**config.mk**
```make
export PLATFORM = ihp-sg13g2
export DESIGN_NAME = seg_probe_display
export DESIGN_NICKNAME = d
export VERILOG_FILES = /design/src/rtl/seg_pkg.sv /design/src/rtl/seg_hex7_decoder.sv /design/src/rtl/seg_probe_display.sv
export SDC_FILE = /design/constraint.sdc
export NUM_CORES = 1
export LEC_CHECK = 0
export BUFFER_PORTS_ARGS = -buffer_cell sg13g2_buf_2
export CAP_MARGIN = 30
export CORE_MARGIN = 25
export CORE_UTILIZATION = 49
export CTS_CLUSTER_DIAMETER = 50
export DETAILED_ROUTE_END_ITERATION = 16
export PLACE_DENSITY = 0.84
export SETUP_SLACK_MARGIN = 0.15
export SLEW_MARGIN = 25
export SYNTH_ARGS = -nofsm -noshare
export SYNTH_HDL_FRONTEND = slang
export SYNTH_HIERARCHICAL = 1
export SYNTH_SLANG_ARGS = --single-unit
```
**constraint.sdc**
```tcl
create_clock -name clk -period 2.2 [get_ports clk]
set_input_delay 0.22 -clock clk [delete_from_list [all_inputs] [get_ports clk]]
set_output_delay 0.22 -clock clk [all_outputs]
set_load 0.005 [all_outputs]
```
**src/rtl/seg_pkg.sv**
```systemverilog
// Shared constants and helpers for the probe display: hex-to-segment table,
// the blank segment pattern and a one-hot test.
package seg_pkg;

    localparam int REFRESH_DIV_DEFAULT = 100000;

    localparam logic [6:0] SEG_BLANK = 7'h7F;

    // Active-low {g,f,e,d,c,b,a} patterns for nibble values 0..F
    localparam logic [6:0] HEX7 [16] = '{
        7'h40, 7'h79, 7'h24, 7'h30, 7'h19, 7'h12, 7'h02, 7'h78,
        7'h00, 7'h10, 7'h08, 7'h03, 7'h46, 7'h21, 7'h06, 7'h0E
    };

    // Vectors up to 64 bits wide; callers zero-extend narrower selects
    function automatic logic is_onehot(input logic [63:0] v);
        int unsigned n;
        n = 32'd0;
        for (int i = 0; i < 64; i++) begin
            n = n + 32'(v[i]);
        end
        return (n == 32'd1);
    endfunction

endpackage

```
**src/rtl/seg_hex7_decoder.sv**
```systemverilog
// Combinational nibble to active-low 7-segment pattern.
module seg_hex7_decoder
    import seg_pkg::*;
(
    input  logic [3:0] nib_i,
    output logic [6:0] seg_o
);

    // Table lookup of the segment pattern
    always_comb begin
        seg_o = HEX7[nib_i];
    end

endmodule

```
**src/rtl/seg_probe_display.sv**
```systemverilog
// Debug probe display: one-hot channel select, per-frame snapshot, paged hex
// scan on common-anode digits. Define SEG_BLANK_LEADING_ZERO_EN to blank leading zeros.
module seg_probe_display
    import seg_pkg::*;
#(
    parameter int N_CH        = 15,
    parameter int DATA_W      = 32,
    parameter int DIGITS      = 4,
    parameter int REFRESH_DIV = REFRESH_DIV_DEFAULT
) (
    input  logic                     clk,
    input  logic                     reset,
    input  logic [N_CH*DATA_W-1:0]   probe_bus,
    input  logic [N_CH-1:0]          sel,
    input  logic                     freeze,
    input  logic                     page_next,
    output logic [6:0]               seg,
    output logic                     dp,
    output logic [DIGITS-1:0]        an,
    output logic                     sel_err
);

    localparam int PAGE_W = 4 * DIGITS;
    localparam int PAGES  = DATA_W / PAGE_W;
    localparam int CNT_W  = $clog2(REFRESH_DIV);
    localparam int DIG_W  = (DIGITS > 1) ? $clog2(DIGITS) : 1;
    localparam int PG_W   = (PAGES > 1) ? $clog2(PAGES) : 1;

    logic [CNT_W-1:0]  cnt_q,    cnt_d;
    logic [DIG_W-1:0]  dig_q,    dig_d;
    logic [PG_W-1:0]   page_q,   page_d;
    logic [DATA_W-1:0] shadow_q, shadow_d;
    logic [6:0]        seg_q,    seg_d;
    logic              dp_q,     dp_d;
    logic [DIGITS-1:0] an_q,     an_d;
    logic              sel_err_q, sel_err_d;

    logic [DATA_W-1:0] sel_word_s;
    logic              cnt_last_s;
    logic              frame_end_s;
    logic [31:0]       page_base_s;
    logic [31:0]       nib_idx_s;
    logic [3:0]        nib_s;
    logic [6:0]        hex_seg_s;
    logic              blank_s;

    assign cnt_last_s  = (cnt_q == CNT_W'(REFRESH_DIV - 1));
    assign frame_end_s = cnt_last_s && (dig_q == DIG_W'(DIGITS - 1));

    // Channel mux; anything but exactly one switch up reads as zero
    always_comb begin
        sel_word_s = '0;
        if (is_onehot(64'(sel))) begin
            for (int k = 0; k < N_CH; k++) begin
                if (sel[k]) begin
                    sel_word_s = probe_bus[k*DATA_W +: DATA_W];
                end else begin
                    sel_word_s = sel_word_s;
                end
            end
        end else begin
            sel_word_s = '0;
        end
    end

    // Refresh counter, digit scan, page stepping and frame snapshot
    always_comb begin
        cnt_d    = cnt_q;
        dig_d    = dig_q;
        page_d   = page_q;
        shadow_d = shadow_q;
        if (cnt_last_s) begin
            cnt_d = '0;
            dig_d = (dig_q == DIG_W'(DIGITS - 1)) ? '0 : dig_q + DIG_W'(1);
        end else begin
            cnt_d = cnt_q + CNT_W'(1);
        end
        if (frame_end_s && !freeze) begin
            shadow_d = sel_word_s;
        end else begin
            shadow_d = shadow_q;
        end
        if (page_next) begin
            page_d = (page_q == PG_W'(PAGES - 1)) ? '0 : page_q + PG_W'(1);
        end else begin
            page_d = page_q;
        end
    end

    assign page_base_s = 32'(page_q) * 32'(PAGE_W);
    assign nib_idx_s   = page_base_s + 32'(dig_q) * 32'd4;
    assign nib_s       = 4'(shadow_q >> nib_idx_s);

    seg_hex7_decoder u_hex7 (
        .nib_i (nib_s),
        .seg_o (hex_seg_s)
    );

`ifdef SEG_BLANK_LEADING_ZERO_EN
    logic [PAGE_W-1:0] page_word_s;
    logic [PAGE_W-1:0] upper_s;

    // Digit is a leading zero when it and every nibble above it in the page are zero
    always_comb begin
        page_word_s = PAGE_W'(shadow_q >> page_base_s);
        upper_s     = page_word_s >> (32'(dig_q) * 32'd4);
        blank_s     = (dig_q != '0) && (upper_s == '0);
    end
`else
    assign blank_s = 1'b0;
`endif

    // Next values of the registered display outputs
    always_comb begin
        an_d      = ~(DIGITS'(1'b1) << dig_q);
        seg_d     = blank_s ? SEG_BLANK : hex_seg_s;
        dp_d      = (32'(dig_q) == (32'(page_q) % 32'(DIGITS))) ? 1'b0 : 1'b1;
        sel_err_d = ~is_onehot(64'(sel));
    end

    // State and output registers
    always_ff @(posedge clk) begin
        if (reset) begin
            cnt_q     <= '0;
            dig_q     <= '0;
            page_q    <= '0;
            shadow_q  <= '0;
            seg_q     <= SEG_BLANK;
            dp_q      <= 1'b1;
            an_q      <= '1;
            sel_err_q <= 1'b0;
        end else begin
            cnt_q     <= cnt_d;
            dig_q     <= dig_d;
            page_q    <= page_d;
            shadow_q  <= shadow_d;
            seg_q     <= seg_d;
            dp_q      <= dp_d;
            an_q      <= an_d;
            sel_err_q <= sel_err_d;
        end
    end

    assign seg     = seg_q;
    assign dp      = dp_q;
    assign an      = an_q;
    assign sel_err = sel_err_q;

endmodule

```
* After elaboration in Yosys (flattened, before gate mapping)
Memory sizes are Yosys's and may differ from the RTL's. A register that Yosys moved wholly into a read port is not among the register bits.
Cells that the tools add are included.
** Cells by class
- $add $sub $neg :: 18
- Equal/unequal tests :: 4
- Shift operators :: 2
- Muxes and demuxes :: 19
- Bitwise gates (word level) :: 3
- Reductions and logical operators :: 4
** Operators by type and width (count)
- 32-bit 2-to-1 mux :: 16
- 32-bit by 1-bit equality test with 1-bit output (second input constant) :: 1
- 32-bit by 6-bit right shift with 4-bit output :: 1
- 17-bit by 1-bit adder with 17-bit output (second input constant) :: 1
- 17-bit equality test (second input constant) :: 1
- 14-bit by 1-bit adder with 15-bit output :: 1
- 13-bit by 1-bit adder with 14-bit output :: 1
- 12-bit by 1-bit adder with 13-bit output :: 1
- 11-bit by 1-bit adder with 12-bit output :: 1
- 10-bit by 1-bit adder with 11-bit output :: 1
- 9-bit by 1-bit adder with 10-bit output :: 1
- 8-bit by 1-bit adder with 9-bit output :: 1
- 7-bit by 1-bit adder with 8-bit output :: 1
- 6-bit by 1-bit adder with 7-bit output :: 1
- 5-bit by 1-bit adder with 6-bit output :: 1
- 5-bit by 4-bit adder with 6-bit output :: 1
- 4-bit by 1-bit adder with 5-bit output :: 1
- 4-bit NOT with 5-bit output :: 1
- 3-bit by 1-bit adder with 4-bit output :: 1
- 4-bit NOT :: 1
- 1-bit by 2-bit << shifter with 4-bit output (first input constant) :: 1
- 2-bit by 1-bit adder with 3-bit output :: 1
- 1-bit by 1-bit adder with 2-bit output :: 1
- 2-bit by 1-bit adder with 2-bit output (second input constant) :: 1
- 9 further kinds :: 11
** Storage, ports and cells
- Bits in registers :: 58
- Bits in read-only memories :: 112
- Input port bits :: 499
- Output and inout bits :: 13
- Word-level logic and storage cells :: 58
- Memories :: 1
** Memory list
- (name not given) :: depth 16, width 7, read ports 1, clocked after Yosys merged registers in 1, wr ports 0, RTL line seg_hex7_decoder.sv:11 : seg_o = HEX7[nib_i];

* Depth between registers and ports, before layout
Gate-level depths: netlist (run 1).
- Word-level depth :: 16
- Mapped depth :: 10
- Mapped depth without buffers :: 6

* Hierarchy
The synthesis (run 1) kept the hierarchy.
** Modules (own cells, without submodules)
- seg_probe_display :: times used 1, cells each 1151, area an instance 14271.4 sq um, sequential area each 3184.3 sq um
- seg_hex7_decoder :: times used 1, cells each 34, area an instance 348.2 sq um, sequential area each 0.0 sq um

* Worst setup path before layout (run 1)
No wires, ideal clock.
- Kind :: register to register
- Start point :: register dig_q[0]
- End point :: register seg_q[3] (netlist: seg[3])
- Library setup time :: 0.119 ns
- Data arrival time :: 1.413 ns
- Data required time :: 2.081 ns
- Slack :: 0.668 ns
- Cell stages (with the launch flop) :: 10
- Path buffers :: 3
- Clock period less this slack :: 1.532 ns
- Cells stage by stage :: dfrbpq_1 -> buf_2 -> buf_1 -> mux4_1 -> mux2_1 -> buf_16 -> nor2b_2 -> a22oi_1 -> nand3_1 -> or2_1
** Between the ends
- Word-level cells in the longest chain between the ends :: 3
** Ends and longest elaborated chain
- start, declared :: RTL line seg_probe_display.sv:30 : logic [DIG_W-1:0] dig_q, dig_d;
- start signal, assigned :: RTL line seg_probe_display.sv:134 : dig_q <= dig_d;
- 5-bit by 4-bit adder with 6-bit output :: RTL line seg_probe_display.sv:91 : assign nib_idx_s = page_base_s + 32'(dig_q) * 32'd4;
- 32-bit by 6-bit right shift with 4-bit output :: RTL line seg_probe_display.sv:92 : assign nib_s = 4'(shadow_q >> nib_idx_s);
- named net nib_s[3] :: RTL line seg_probe_display.sv:43 : logic [3:0] nib_s;
- 4-bit NOT with 5-bit output (implied by the code) :: RTL line seg_hex7_decoder.sv:11
- end, declared :: RTL line seg_probe_display.sv:33 : logic [6:0] seg_q, seg_d;
The timed path passes the listed nets, and every way through them passes these cells.
A chain may end at the register's enable or synchronous reset.

* Worst setup path in the final report (run 1)
- Start point :: register cnt_q[0]
- End point :: register shadow_q[0]
** Between the ends
- Word-level cells in the longest chain between the ends :: 3
** Ends and longest elaborated chain
- start, declared :: RTL line seg_probe_display.sv:29 : logic [CNT_W-1:0] cnt_q, cnt_d;
- start signal, assigned :: RTL line seg_probe_display.sv:133 : cnt_q <= cnt_d;
- 17-bit equality test :: RTL line seg_probe_display.sv:47 : assign cnt_last_s = (cnt_q == CNT_W'(REFRESH_DIV - 1));
- 1-bit logical AND :: RTL line seg_probe_display.sv:48 : assign frame_end_s = cnt_last_s && (dig_q == DIG_W'(DIGITS - 1));
- 1-bit logical AND :: RTL line seg_probe_display.sv:78 : if (frame_end_s && !freeze) begin
- end signal, assigned :: RTL line seg_probe_display.sv:136 : shadow_q <= shadow_d;
- end, declared :: RTL line seg_probe_display.sv:32 : logic [DATA_W-1:0] shadow_q, shadow_d;
No other way between the ends.

==> run summary, run 1 <==
========================================================================================
Number of clock buffers inserted by TritonCTS                                         17
HPWL after detailed placement                                                  56,600 µm
Fin area                                                                      20,500 µm²
Maximum count of clock buffers along a single path                                     2
RSZ-0062 raised after global routing                                                  no
Reg-to-reg setup timing slack                                                     460 ps
Insertion delay to the later sink of the worst-skew pair                          290 ps
Layer with the highest usage after global routing                                 Metal2
Post-layout nets                                                                   2,307
Distinct cell type count after synthesis                                              34
# clock sinks                                                                         65
Buf+Inv Stages, Crit Path                                                              1
Row count                                                                             45
Placement Cell Area                                                           19,700 µm²
Buffer type at the clock tree root                                          sg13g2_buf_8
Vias in the first global route                                                    11,500
Synthesized area divided by synthesized cell count                              12.3 µm²
Portion of the clock cycle consumed by the worst path in the final layout          79.0%
Total overflow reported by the global router                                           0
Fillers                                                                            1,497
Number of cells upsized or downsized after cts                                         0
Number of maximum-capacitance violations                                               0
Final Wtd Congestion                                                               0.715
Final Routed Wirelength                                                        63,700 µm
Worst ir drop on vdd                                                             4.87 mV
Power density cells                                                           200 nW/µm²
Metal3 GRT Util                                                                    26.7%
Crit path DAT                                                                    1910 ps
Area contributors post-synth                                                sg13g2_dfrbpq_1, sg13g2_a221oi_1, sg13g2_nand2b_1, sg13g2_o21ai_1, sg13g2_buf_1
Total number of H-tree levels                                                          4
Run status                                                                  complete, but fails checks
Count of pins on the block boundary                                                  512
First-iteration detailed-routing DRC count                                           974
Max Clock Skew                                                                   7.83 ps
Overall power after layout                                                       4.10 mW
Worst Setup Path Type                                                            reg2reg
First-pass iteration count of the detailed router                                      5
Wirelength per Cell                                                              35.0 µm
Max-slew headroom                                                                  84.5%
Die Ht                                                                            223 µm
Vias per std cell                                                                   6.45
Master of the slowest instance on the critical path                         sg13g2_nand4_1
Critical path fanouts, max                                                             8
Fraction of post-synthesis cell area in the top cell type by area                  21.8%
Grt Metal2 use                                                                     38.8%
Mapped cell area                                                              14,600 µm²
Dominant register cell in the synthesized netlist                           sg13g2_dfrbpq_1
Transition time at the pin with the least slew margin                             389 ps
Post-synthesis instance total                                                      1,185
Placeable core area                                                           29,200 µm²
Required time of the critical path                                               2370 ps
Initial antenna violation count                                                        0
Worst hold path class                                                             in2reg
Yosys synthesis warning count                                                          4
Metal4 routing resource usage after global routing                                 1.78%
DRC violations left                                                                    0
Crit path largest cell delay                                                      360 ps
List of cells traversed by the critical path                                and4_1, and2_1, and4_1, nand4_1, buf_2, a221oi_1, a21o_1
Diode insertion count for antenna repair                                               0
Hold bufs inserted after CTS                                                           0
Total via count in the routed design                                              11,700
Number of slew-limit violations in the final report                                    0
First-pass GRT wire length                                                     88,400 µm
TritonCTS clock tree                                                               built
Clock-pin slew of the registers on the worst-case setup and hold paths             30 ps
Category of the worst setup path launch point                                  flip-flop
Minimum clock period after layout                                                1740 ps
Combined global-route utilization of all metal layers                              16.5%
Cell accounting for the most synthesized area                               sg13g2_dfrbpq_1
Pins over their fanout limit                                                           1
Setup-violating endpoint count in the final report                                     0
CP endpoint kind                                                               flip-flop
Overall die area                                                              49,600 µm²
Final ANT Viol Nets                                                                    0
LEAKAGE                                                                           672 nW
Fmax achieved                                                                  0.575 GHz
Die span in x                                                                     223 µm
Count of buffers inserted at the top-level ports                                     511
Most frequent cell on the critical path                                     sg13g2_and4_1
Final hold viol count                                                                  0
Violated checks                                                             max-fanout violations
Starting density of the core                                                       50.0%
Post-route setup TNS                                                                0 ps
Flop and latch count out of synthesis                                                 65
Largest net degree at the start of global routing                                     17
Share of final-layout standard cells stronger than drive strength 1                29.9%
Post-CTS setup repair buffer count                                                     0
Family with the most delay on the worst path                                simple AND/OR/NAND/NOR gates
Synthesis-to-layout area growth                                                    40.2%
Share of synthesized area occupied by flip-flops and latches                       21.8%
Tapcell count                                                                          0
========================================================================================
## flip-flops by register name (all words and copies together), names as in the netlist
name      count
dp            1
page_q        1
an            4
sel_err       1
shadow_q     32
seg           7
cnt_q        17
dig_q         2
## final timing paths
| kind | startpoint | depth (start not counted) | endpoint |
|---|---|---|---|
| worst min register to register | shadow_q[10] | 2 | shadow_q[10] |
| worst min-delay path | reset | 2 | page_q |
| worst max-delay path | cnt_q[0] | 7 | shadow_q[0] |
| worst max register to register | cnt_q[0] | 7 | shadow_q[0] |
## synthesized netlist by cell type (17+ instances only)
master	number
sg13g2_inv_1	25
sg13g2_a21oi_1	50
sg13g2_nor2_1	80
sg13g2_buf_1	95
sg13g2_nand4_1	21
sg13g2_nor3_1	22
sg13g2_a22oi_1	22
sg13g2_a21o_1	32
sg13g2_buf_2	17
sg13g2_nand2_1	65
sg13g2_xnor2_1	19
sg13g2_nand3b_1	46
sg13g2_dfrbpq_1	65
sg13g2_a221oi_1	131
sg13g2_nand2b_1	155
sg13g2_nand3_1	76
sg13g2_o21ai_1	136
sg13g2_nor2b_1	54
## metrics by stage
stage	setup WS [ps]	utilization (%)	instances	hold slack [ps]
after floorplan	668	-	1249	262
after global placement	471	67.3	1789	280
after detailed placement	373	67.3	1789	281
after CTS	477	70.1	1821	98.8
after global routing	297	70.1	1821	96.8
final	462	70.1	1821	106
## kinds of logic (layout without fill, tap and decap cells)
| family | Yosys count | count (layout) | synth area share, % |
|---|---|---|---|
| AOI/OAI and AO/OA | 371 | 371 | 29.0 |
| xor gates and xnor gates | 31 | 31 | 3.08 |
| buffers and inverters | 153 | 725 | 9.20 |
| DFF | 65 | 65 | 21.8 |
| muxes | 12 | 12 | 2.58 |
| other | 1 | 65 | 0.0496 |
| and+or+nand+nor | 552 | 552 | 34.4 |
## cells in the final DEF (no fill, tap or decap), types with 11 or more instances in the layout
master           count
sg13g2_tiehi        65
sg13g2_nand2b_1    155
sg13g2_nor3_1       22
sg13g2_nor2_1       80
sg13g2_a21o_1       32
sg13g2_buf_1       148
sg13g2_a21oi_1      50
sg13g2_a221oi_1    131
sg13g2_o21ai_1     136
sg13g2_xnor2_1      19
sg13g2_nand4_1      21
sg13g2_buf_16       16
sg13g2_inv_1        40
sg13g2_buf_2       518
sg13g2_or2_1        11
sg13g2_dfrbpq_1     65
sg13g2_xor2_1       12
sg13g2_nand2_1      65
sg13g2_nor2b_1      54
sg13g2_a22oi_1      22
sg13g2_nand3b_1     46
sg13g2_nand3_1      76
## metal layers
metal | vias up | routed length [µm]
Metal1 | 5589 | -
Metal2 | 5449 | 29600
Metal5 | - | 407
Metal4 | 20 | 5010
Metal3 | 686 | 28700
## final cells by class
class / count / area (µm²) / area share [%]
multi-input combinational: 966 / 10100 / 49.2
tie: 65 / 472 / 2.30
timing repair buffer: 666 / 5770 / 28.2
clock inverter: 15 / 81.6 / 0.398
clock buffer: 17 / 749 / 3.66
sequential: 65 / 3180 / 15.5
inverter: 27 / 151 / 0.735
## worst reg2reg max path, stage by stage (launching register included)
cell and delay [ps]:
sg13g2_dfrbpq_1 230, sg13g2_and4_1 200, sg13g2_and2_1 150, sg13g2_and4_1 210, sg13g2_nand4_1 370, sg13g2_buf_2 220
sg13g2_a221oi_1 130, sg13g2_a21o_1 110
## report_power, final
group          switching (mW)  total (mW)  internal (mW)
clock network           0.438        1.54           1.11
registers             0.00684        1.61           1.60
logic                   0.477       0.946          0.469
total                   0.922        4.10           3.18
Power figures use the tool's default switching activity.
==> inputs of run 2 (changes only) <==
clock period = 1.6 ns   (was 2.2 ns; I/O delays follow)
==> run summary, run 2 (synthesis results as in run 1) <==
========================================================================================
Minimum clock period after layout                                                1420 ps   -316 ps
Net switching power of the design                                                1.29 mW   +40%
# clock sinks                                                                         65   unchanged
Critical path fanouts, max                                                             5   -3
Violated checks                                                             max-fanout violations
Final Wtd Congestion                                                               0.720   +0.78%
Clock-pin slew of the registers on the worst-case setup and hold paths             30 ps   about the same
Area taken by multi-input logic gates                                         10,100 µm²   +0.25%
Combined global-route utilization of all metal layers                              17.0%   +0.51 points
Routed wl Metal3                                                               29,300 µm   +2.1%
Hold bufs inserted after CTS                                                           0   unchanged
Commonest non-fill, non-tap cells in the layout                             sg13g2_buf_2, sg13g2_buf_1, sg13g2_nand2b_1
Most common cell after layout, fill and taps aside                          sg13g2_buf_2
RSZ-0062 raised after global routing                                                 yes
Transition time at the pin with the least slew margin                             303 ps   -86.3 ps
Post-layout nets                                                                   2,352   +2.0%
Number of non-filler instances in the completed layout                             1,866   +2.5%
Worst ir drop on vdd                                                             17.1 mV   +250%
Overall power after layout                                                       5.69 mW   +39%
Pins over their fanout limit                                                           1   unchanged
Min-delay src                                                                  page_next
Portion of the clock cycle consumed by the worst path in the final layout          88.9%   +9.9 points
Post-route setup TNS                                                                0 ps   unchanged
Number of slew-limit violations in the final report                                    0   unchanged
Number of maximum-capacitance violations                                               0   unchanged
DRC violations left                                                                    0   unchanged
Final ANT Viol Nets                                                                    0   unchanged
Worst R2R Start                                                                 cnt_q[2]
First-iteration detailed-routing DRC count                                         1,194   +23%
Category of the worst setup path launch point                                  flip-flop
Total overflow reported by the global router                                           0   unchanged
Die Ht                                                                            223 µm   unchanged
Count of pins on the block boundary                                                  512   unchanged
Clock share of power                                                               37.3%   -0.4 points
First-pass GRT wire length                                                     91,300 µm   +3.3%
Min-Delay Endpoint                                                                page_q
Synthesis-to-layout area growth                                                    44.3%
Smallest setup slack after layout                                                 178 ps   -284 ps
Power density cells                                                           270 nW/µm²   +35%
Final Routed Wirelength                                                        65,900 µm   +3.4%
Placeable core area                                                           29,200 µm²   unchanged
Total via count in the routed design                                              12,100   +3.2%
Count of buffers inserted at the top-level ports                                     511   unchanged
Diode insertion count for antenna repair                                               0   unchanged
Placed Cells incl. Taps                                                            1,815   +1.5%
Logic depth of the worst register-to-register path                                     9   +2
Largest net degree at the start of global routing                                     17   unchanged
First-pass iteration count of the detailed router                                      5   unchanged
Proportion of total power due to net switching                                     22.7%   +0.18 points
Setup-violating endpoint count in the final report                                     0   unchanged
Placement Cell Area                                                           20,000 µm²   +1.9%
Reg-to-reg setup timing slack                                                     180 ps   -280 ps
Post-place setup slack                                                          -33.2 ps   -406 ps
Run status                                                                  complete, but fails checks
Part of the power in registers                                                     38.8%   -0.4 points
Final hold viol count                                                                  0   unchanged
Share of final-layout standard cells stronger than drive strength 1                31.9%   +2.0 points
Buffer type at the clock tree root                                          sg13g2_buf_8
CP endpoint kind                                                               flip-flop
LEAKAGE                                                                           649 nW   -3.5%
Row count                                                                             45   unchanged
Vias per std cell                                                                   6.50   +0.74%
Fmax achieved                                                                  0.703 GHz   +22%
Overall die area                                                              49,600 µm²   unchanged
Max Clock Skew                                                                   4.25 ps   -3.58 ps
Worst Setup Path Type                                                            reg2reg
Max-slew headroom                                                                  87.9%   +3.4 points
Number of clock buffers inserted by TritonCTS                                         17   unchanged
Fillers                                                                            1,477   -1.3%
Register with the most flip-flops                                               shadow_q
WL Metal2                                                                      30,400 µm   +2.6%
Number of stages on the worst hold path                                                3   +1
Initial antenna violation count                                                        0   unchanged
Metal4 routed wirelength                                                         5980 µm   +19%
Starting density of the core                                                       50.0%   unchanged
Logic pwr share                                                                    23.9%   +0.8 points
Tapcell count                                                                          0   unchanged
Die span in x                                                                     223 µm   unchanged
Max FFs per register                                                                  32   unchanged
Wirelength per Cell                                                              35.3 µm   +0.88%
Vias in the first global route                                                    11,600   +1.3%
Worst hold path class                                                             in2reg
Required time of the critical path                                               1760 ps   -610 ps
Total number of H-tree levels                                                          4   unchanged
Maximum count of clock buffers along a single path                                     2   unchanged
Insertion delay to the later sink of the worst-skew pair                          290 ps   about the same
Crit path DAT                                                                    1590 ps   -320 ps
Worst flop-to-flop path endpoint                                               cnt_q[12]
TritonCTS clock tree                                                               built
Internal Pwr Total                                                               4.40 mW   +39%
HPWL after detailed placement                                                  58,200 µm   +2.7%
Fin area                                                                      21,100 µm²   +2.9%
FF/Latch Area                                                                   3190 µm²   +0.23%
========================================================================================
==> run 2: cell count changes in the layout (fill, tap and decap cells not counted), sizes merged <==
cell  previous run  this run
buf            683       728
==> run 2: worst max path at each step <==
stage | from | endpoint | slack [ps] | cells after the start
after floorplan | dig_q[0] | seg[3] | 210 | 9
after global placement | sel[9] | shadow_q[13] | 70 | 8
after detailed placement | sel[9] | shadow_q[26] | -30 | 8
after CTS | cnt_q[2] | shadow_q[13] | 150 | 7
after global routing | cnt_q[10] | shadow_q[10] | 130 | 7
final | cnt_q[2] | cnt_q[12] | 180 | 9
==> run 2: stage by stage <==
| stage | util [%] | hold WS [ps] |
|---|---|---|
| floorplan | - | 262 |
| global placement | 68.6 | 272 |
| detailed placement | 68.6 | 278 |
| CTS | 71.6 | 55.3 |
| global route | 72.2 | 58.4 |
| finish | 72.2 | 65.0 |
==> run 2: timing repair <==
item | in CTS | in global routing
setup buffers | 3 | 16
endpoints found under the setup margin | 29 | 41
gates resized for setup | 7 | 15
pin swaps | 5 | 12
==> run 2: layout make-up <==
| cell class | count | share of cell area, % |
|---|---|---|
| Clock buffer | 17 | 3.55 |
| Timing Repair Buffer | 711 | 30.0 |
| Clock inverter | 15 | 0.387 |
| Sequential cell | 65 | 15.1 |
| Multi-Input combinational cell | 966 | 47.9 |
| Tie cell | 65 | 2.24 |
| Inverter | 27 | 0.731 |
==> run 2: power by group through the flow <==
stage                     Combinational, mW  Clock [mW]  Sequential (mW)
after floorplan                       0.670           0             2.22
after global placement                 1.28           0             2.23
after detailed placement               1.31           0             2.23
after CTS                              1.31        2.14             2.21
after global routing                   1.46        2.21             2.21
final                                  1.36        2.12             2.21
==> run 2: routing by layer <==
layer   track usage (%)  vias to the layer above  part of all wire [%]
Metal5           0.0993                        -                  0.32
Metal4             1.76                       26                   9.1
Metal3             27.1                      816                    44
Metal2             40.8                     5616                    46
Metal1                -                     5665                     -
==> run 2: critical path: stages (launching register included) <==
cell             delay [ps]
sg13g2_dfrbpq_1         200
sg13g2_and4_1           170
sg13g2_buf_1             90
sg13g2_buf_1             80
sg13g2_nand4_1          140
sg13g2_buf_1            130
sg13g2_nor2_2           120
sg13g2_nand4_1          170
sg13g2_xor2_1           140
sg13g2_nor2_1            60
==> inputs of run 3 (changes only) <==
PLACE_DENSITY = unset   (was 0.84)
PLACE_DENSITY_LB_ADDON = 0.25   (was unset)
==> run summary, run 3 (synthesis results as in run 1) <==
========================================================================================
Power density cells                                                           270 nW/µm²   about the same
First-pass GRT wire length                                                     89,200 µm   -2.3%
Row count                                                                             45   unchanged
Maximum count of clock buffers along a single path                                     2   unchanged
Register with the most flip-flops                                               shadow_q
Diode insertion count for antenna repair                                               0   unchanged
Number of maximum-capacitance violations                                               0   unchanged
Vias per std cell                                                                   6.43   -1.0%
FF/Latch Area                                                                   3200 µm²   +0.11%
Count of buffers inserted at the top-level ports                                     511   unchanged
Part of the power in registers                                                     38.8%   about the same
Worst hold slack                                                                 69.9 ps   +4.90 ps
Buffer type at the clock tree root                                          sg13g2_buf_8
Placeable core area                                                           29,200 µm²   unchanged
Net switching power of the design                                                1.30 mW   +0.45%
Post-layout nets                                                                   2,354   +0.085%
Clock-pin slew of the registers on the worst-case setup and hold paths             30 ps   about the same
Number of slew-limit violations in the final report                                    0   unchanged
Final Wtd Congestion                                                               0.685   -4.9%
Insertion delay to the later sink of the worst-skew pair                          290 ps   about the same
Number of clock buffers inserted by TritonCTS                                         17   unchanged
DRC violations left                                                                    0   unchanged
Reg-to-reg setup timing slack                                                      90 ps   -90 ps
Max FFs per register                                                                  32   unchanged
Overall die area                                                              49,600 µm²   unchanged
Vias in the first global route                                                    11,600   -0.43%
Total via count in the routed design                                              12,000   -0.94%
Wirelength per Cell                                                              35.0 µm   -0.75%
Final hold viol count                                                                  0   unchanged
Crit path DAT                                                                    1690 ps   +100 ps
First-pass iteration count of the detailed router                                      5   unchanged
Clock share of power                                                               37.5%   +0.2 points
Violated checks                                                             max-fanout violations
Run status                                                                  complete, but fails checks
Setup-violating endpoint count in the final report                                     0   unchanged
Synthesis-to-layout area growth                                                    44.7%
Fillers                                                                            1,473   -0.27%
Area taken by multi-input logic gates                                         10,100 µm²   about the same
Total overflow reported by the global router                                           0   unchanged
Most common cell after layout, fill and taps aside                          sg13g2_buf_2
First-iteration detailed-routing DRC count                                         1,115   -6.6%
Die span in x                                                                     223 µm   unchanged
Tapcell count                                                                          0   unchanged
Fmax achieved                                                                  0.661 GHz   -6.0%
Starting density of the core                                                       50.0%   unchanged
CP endpoint kind                                                               flip-flop
LEAKAGE                                                                           648 nW   -0.20%
Overall power after layout                                                       5.70 mW   +0.18%
Worst Setup Path Type                                                            reg2reg
TritonCTS clock tree                                                               built
Die Ht                                                                            223 µm   unchanged
Internal Pwr Total                                                               4.40 mW   about the same
Worst hold path class                                                             in2reg
Pins over their fanout limit                                                           1   unchanged
# clock sinks                                                                         65   unchanged
Max Clock Skew                                                                   12.9 ps   +8.69 ps
Share of final-layout standard cells stronger than drive strength 1                32.1%   +0.13 points
Final ANT Viol Nets                                                                    0   unchanged
Transition time at the pin with the least slew margin                             360 ps   +57.4 ps
Critical path fanouts, max                                                             3   -2
Logic pwr share                                                                    23.7%   -0.2 points
Required time of the critical path                                               1770 ps   about the same
Max-slew headroom                                                                  85.6%   -2.3 points
Count of pins on the block boundary                                                  512   unchanged
HPWL after detailed placement                                                  56,400 µm   -3.0%
Final Routed Wirelength                                                        65,400 µm   -0.65%
Largest net degree at the start of global routing                                     17   unchanged
Category of the worst setup path launch point                                  flip-flop
Initial antenna violation count                                                        0   unchanged
Total number of H-tree levels                                                          4   unchanged
RSZ-0062 raised after global routing                                                 yes
Combined global-route utilization of all metal layers                              16.6%   -0.40 points
Proportion of total power due to net switching                                     22.7%   +0.063 points
Hold bufs inserted after CTS                                                           0   unchanged
Commonest non-fill, non-tap cells in the layout                             sg13g2_buf_2, sg13g2_nand2b_1, sg13g2_buf_1
Minimum clock period after layout                                                1510 ps   +91.6 ps
Portion of the clock cycle consumed by the worst path in the final layout          94.6%   +5.7 points
Worst ir drop on vdd                                                             9.55 mV   -44%
========================================================================================
run 3: cell types whose count changed in the layout (fill, tap and decap cells not counted), moves of 2 or more:
| cell | before | now |
|---|---|---|
| sg13g2_dfrbpq_1 | 61 | 59 |
| sg13g2_buf_4 | 4 | 6 |
| sg13g2_dfrbpq_2 | 4 | 6 |
| sg13g2_buf_8 | 11 | 13 |
| sg13g2_buf_1 | 156 | 154 |
run 3: final cells by class:
class	count	share of cell area (%)
sequential	65	15.1
tie	65	2.23
clock buffer	17	3.54
inverter	27	0.721
timing repair buffer	713	30.2
multi-input combinational	966	47.8
clock inverter	15	0.386
run 3: worst max-delay path, stage by stage, from the launching register on:
cell	delay [ps]
sg13g2_dfrbpq_2	200
sg13g2_and4_1	180
sg13g2_and2_2	140
sg13g2_buf_1	80
sg13g2_buf_1	70
sg13g2_buf_1	70
sg13g2_buf_1	90
sg13g2_buf_1	80
sg13g2_buf_1	70
sg13g2_buf_1	70
sg13g2_buf_1	100
sg13g2_nand2_1	80
sg13g2_xor2_1	110
sg13g2_nor2_1	50
run 3: worst paths after layout:
check | start | to | cells after the start
min | reset | cnt_q[6] | 2
min reg2reg | shadow_q[25] | shadow_q[25] | 2
max | cnt_q[0] | cnt_q[6] | 13
max reg2reg | cnt_q[0] | cnt_q[6] | 13
run 3: through the flow:
step | area, µm² | cells | utilization, % | setup WS (ps) | TNS [ps]
6_report | 21200 | 1868 | 72.4 | 86.2 | 0
2_1_floorplan | 15100 | 1249 | - | 206 | 0
3_3_place_gp | 20100 | 1813 | 68.6 | 72.2 | 0
5_1_grt | 21200 | 1868 | 72.4 | -24.5 | -24.5
3_5_place_dp | 20100 | 1814 | 68.6 | 4.20 | 0
4_1_cts | 20900 | 1849 | 71.6 | 139 | 0
run 3: repair_timing:
action	CTS	global route
pin swaps	1	8
resized for setup	7	16
setup endpoints to repair	35	44
setup buffers	3	19
gates cloned	0	0
run 3: power by group through the flow:
stage / Combinational, mW / Sequential, mW / Clock [mW]
after floorplan: 0.670 / 2.22 / 0
after global placement: 1.27 / 2.23 / 0
after detailed placement: 1.30 / 2.23 / 0
after CTS: 1.31 / 2.21 / 2.15
after global routing: 1.45 / 2.21 / 2.24
final: 1.35 / 2.21 / 2.14
run 3: per-layer routing:
layer | global-route usage (%) | vias up | wire length [µm]
Metal5 | 0.227 | - | 425
Metal3 | 26.4 | 692 | 28200
Metal1 | - | 5686 | -
Metal4 | 1.37 | 33 | 5070
Metal2 | 40.1 | 5598 | 31700
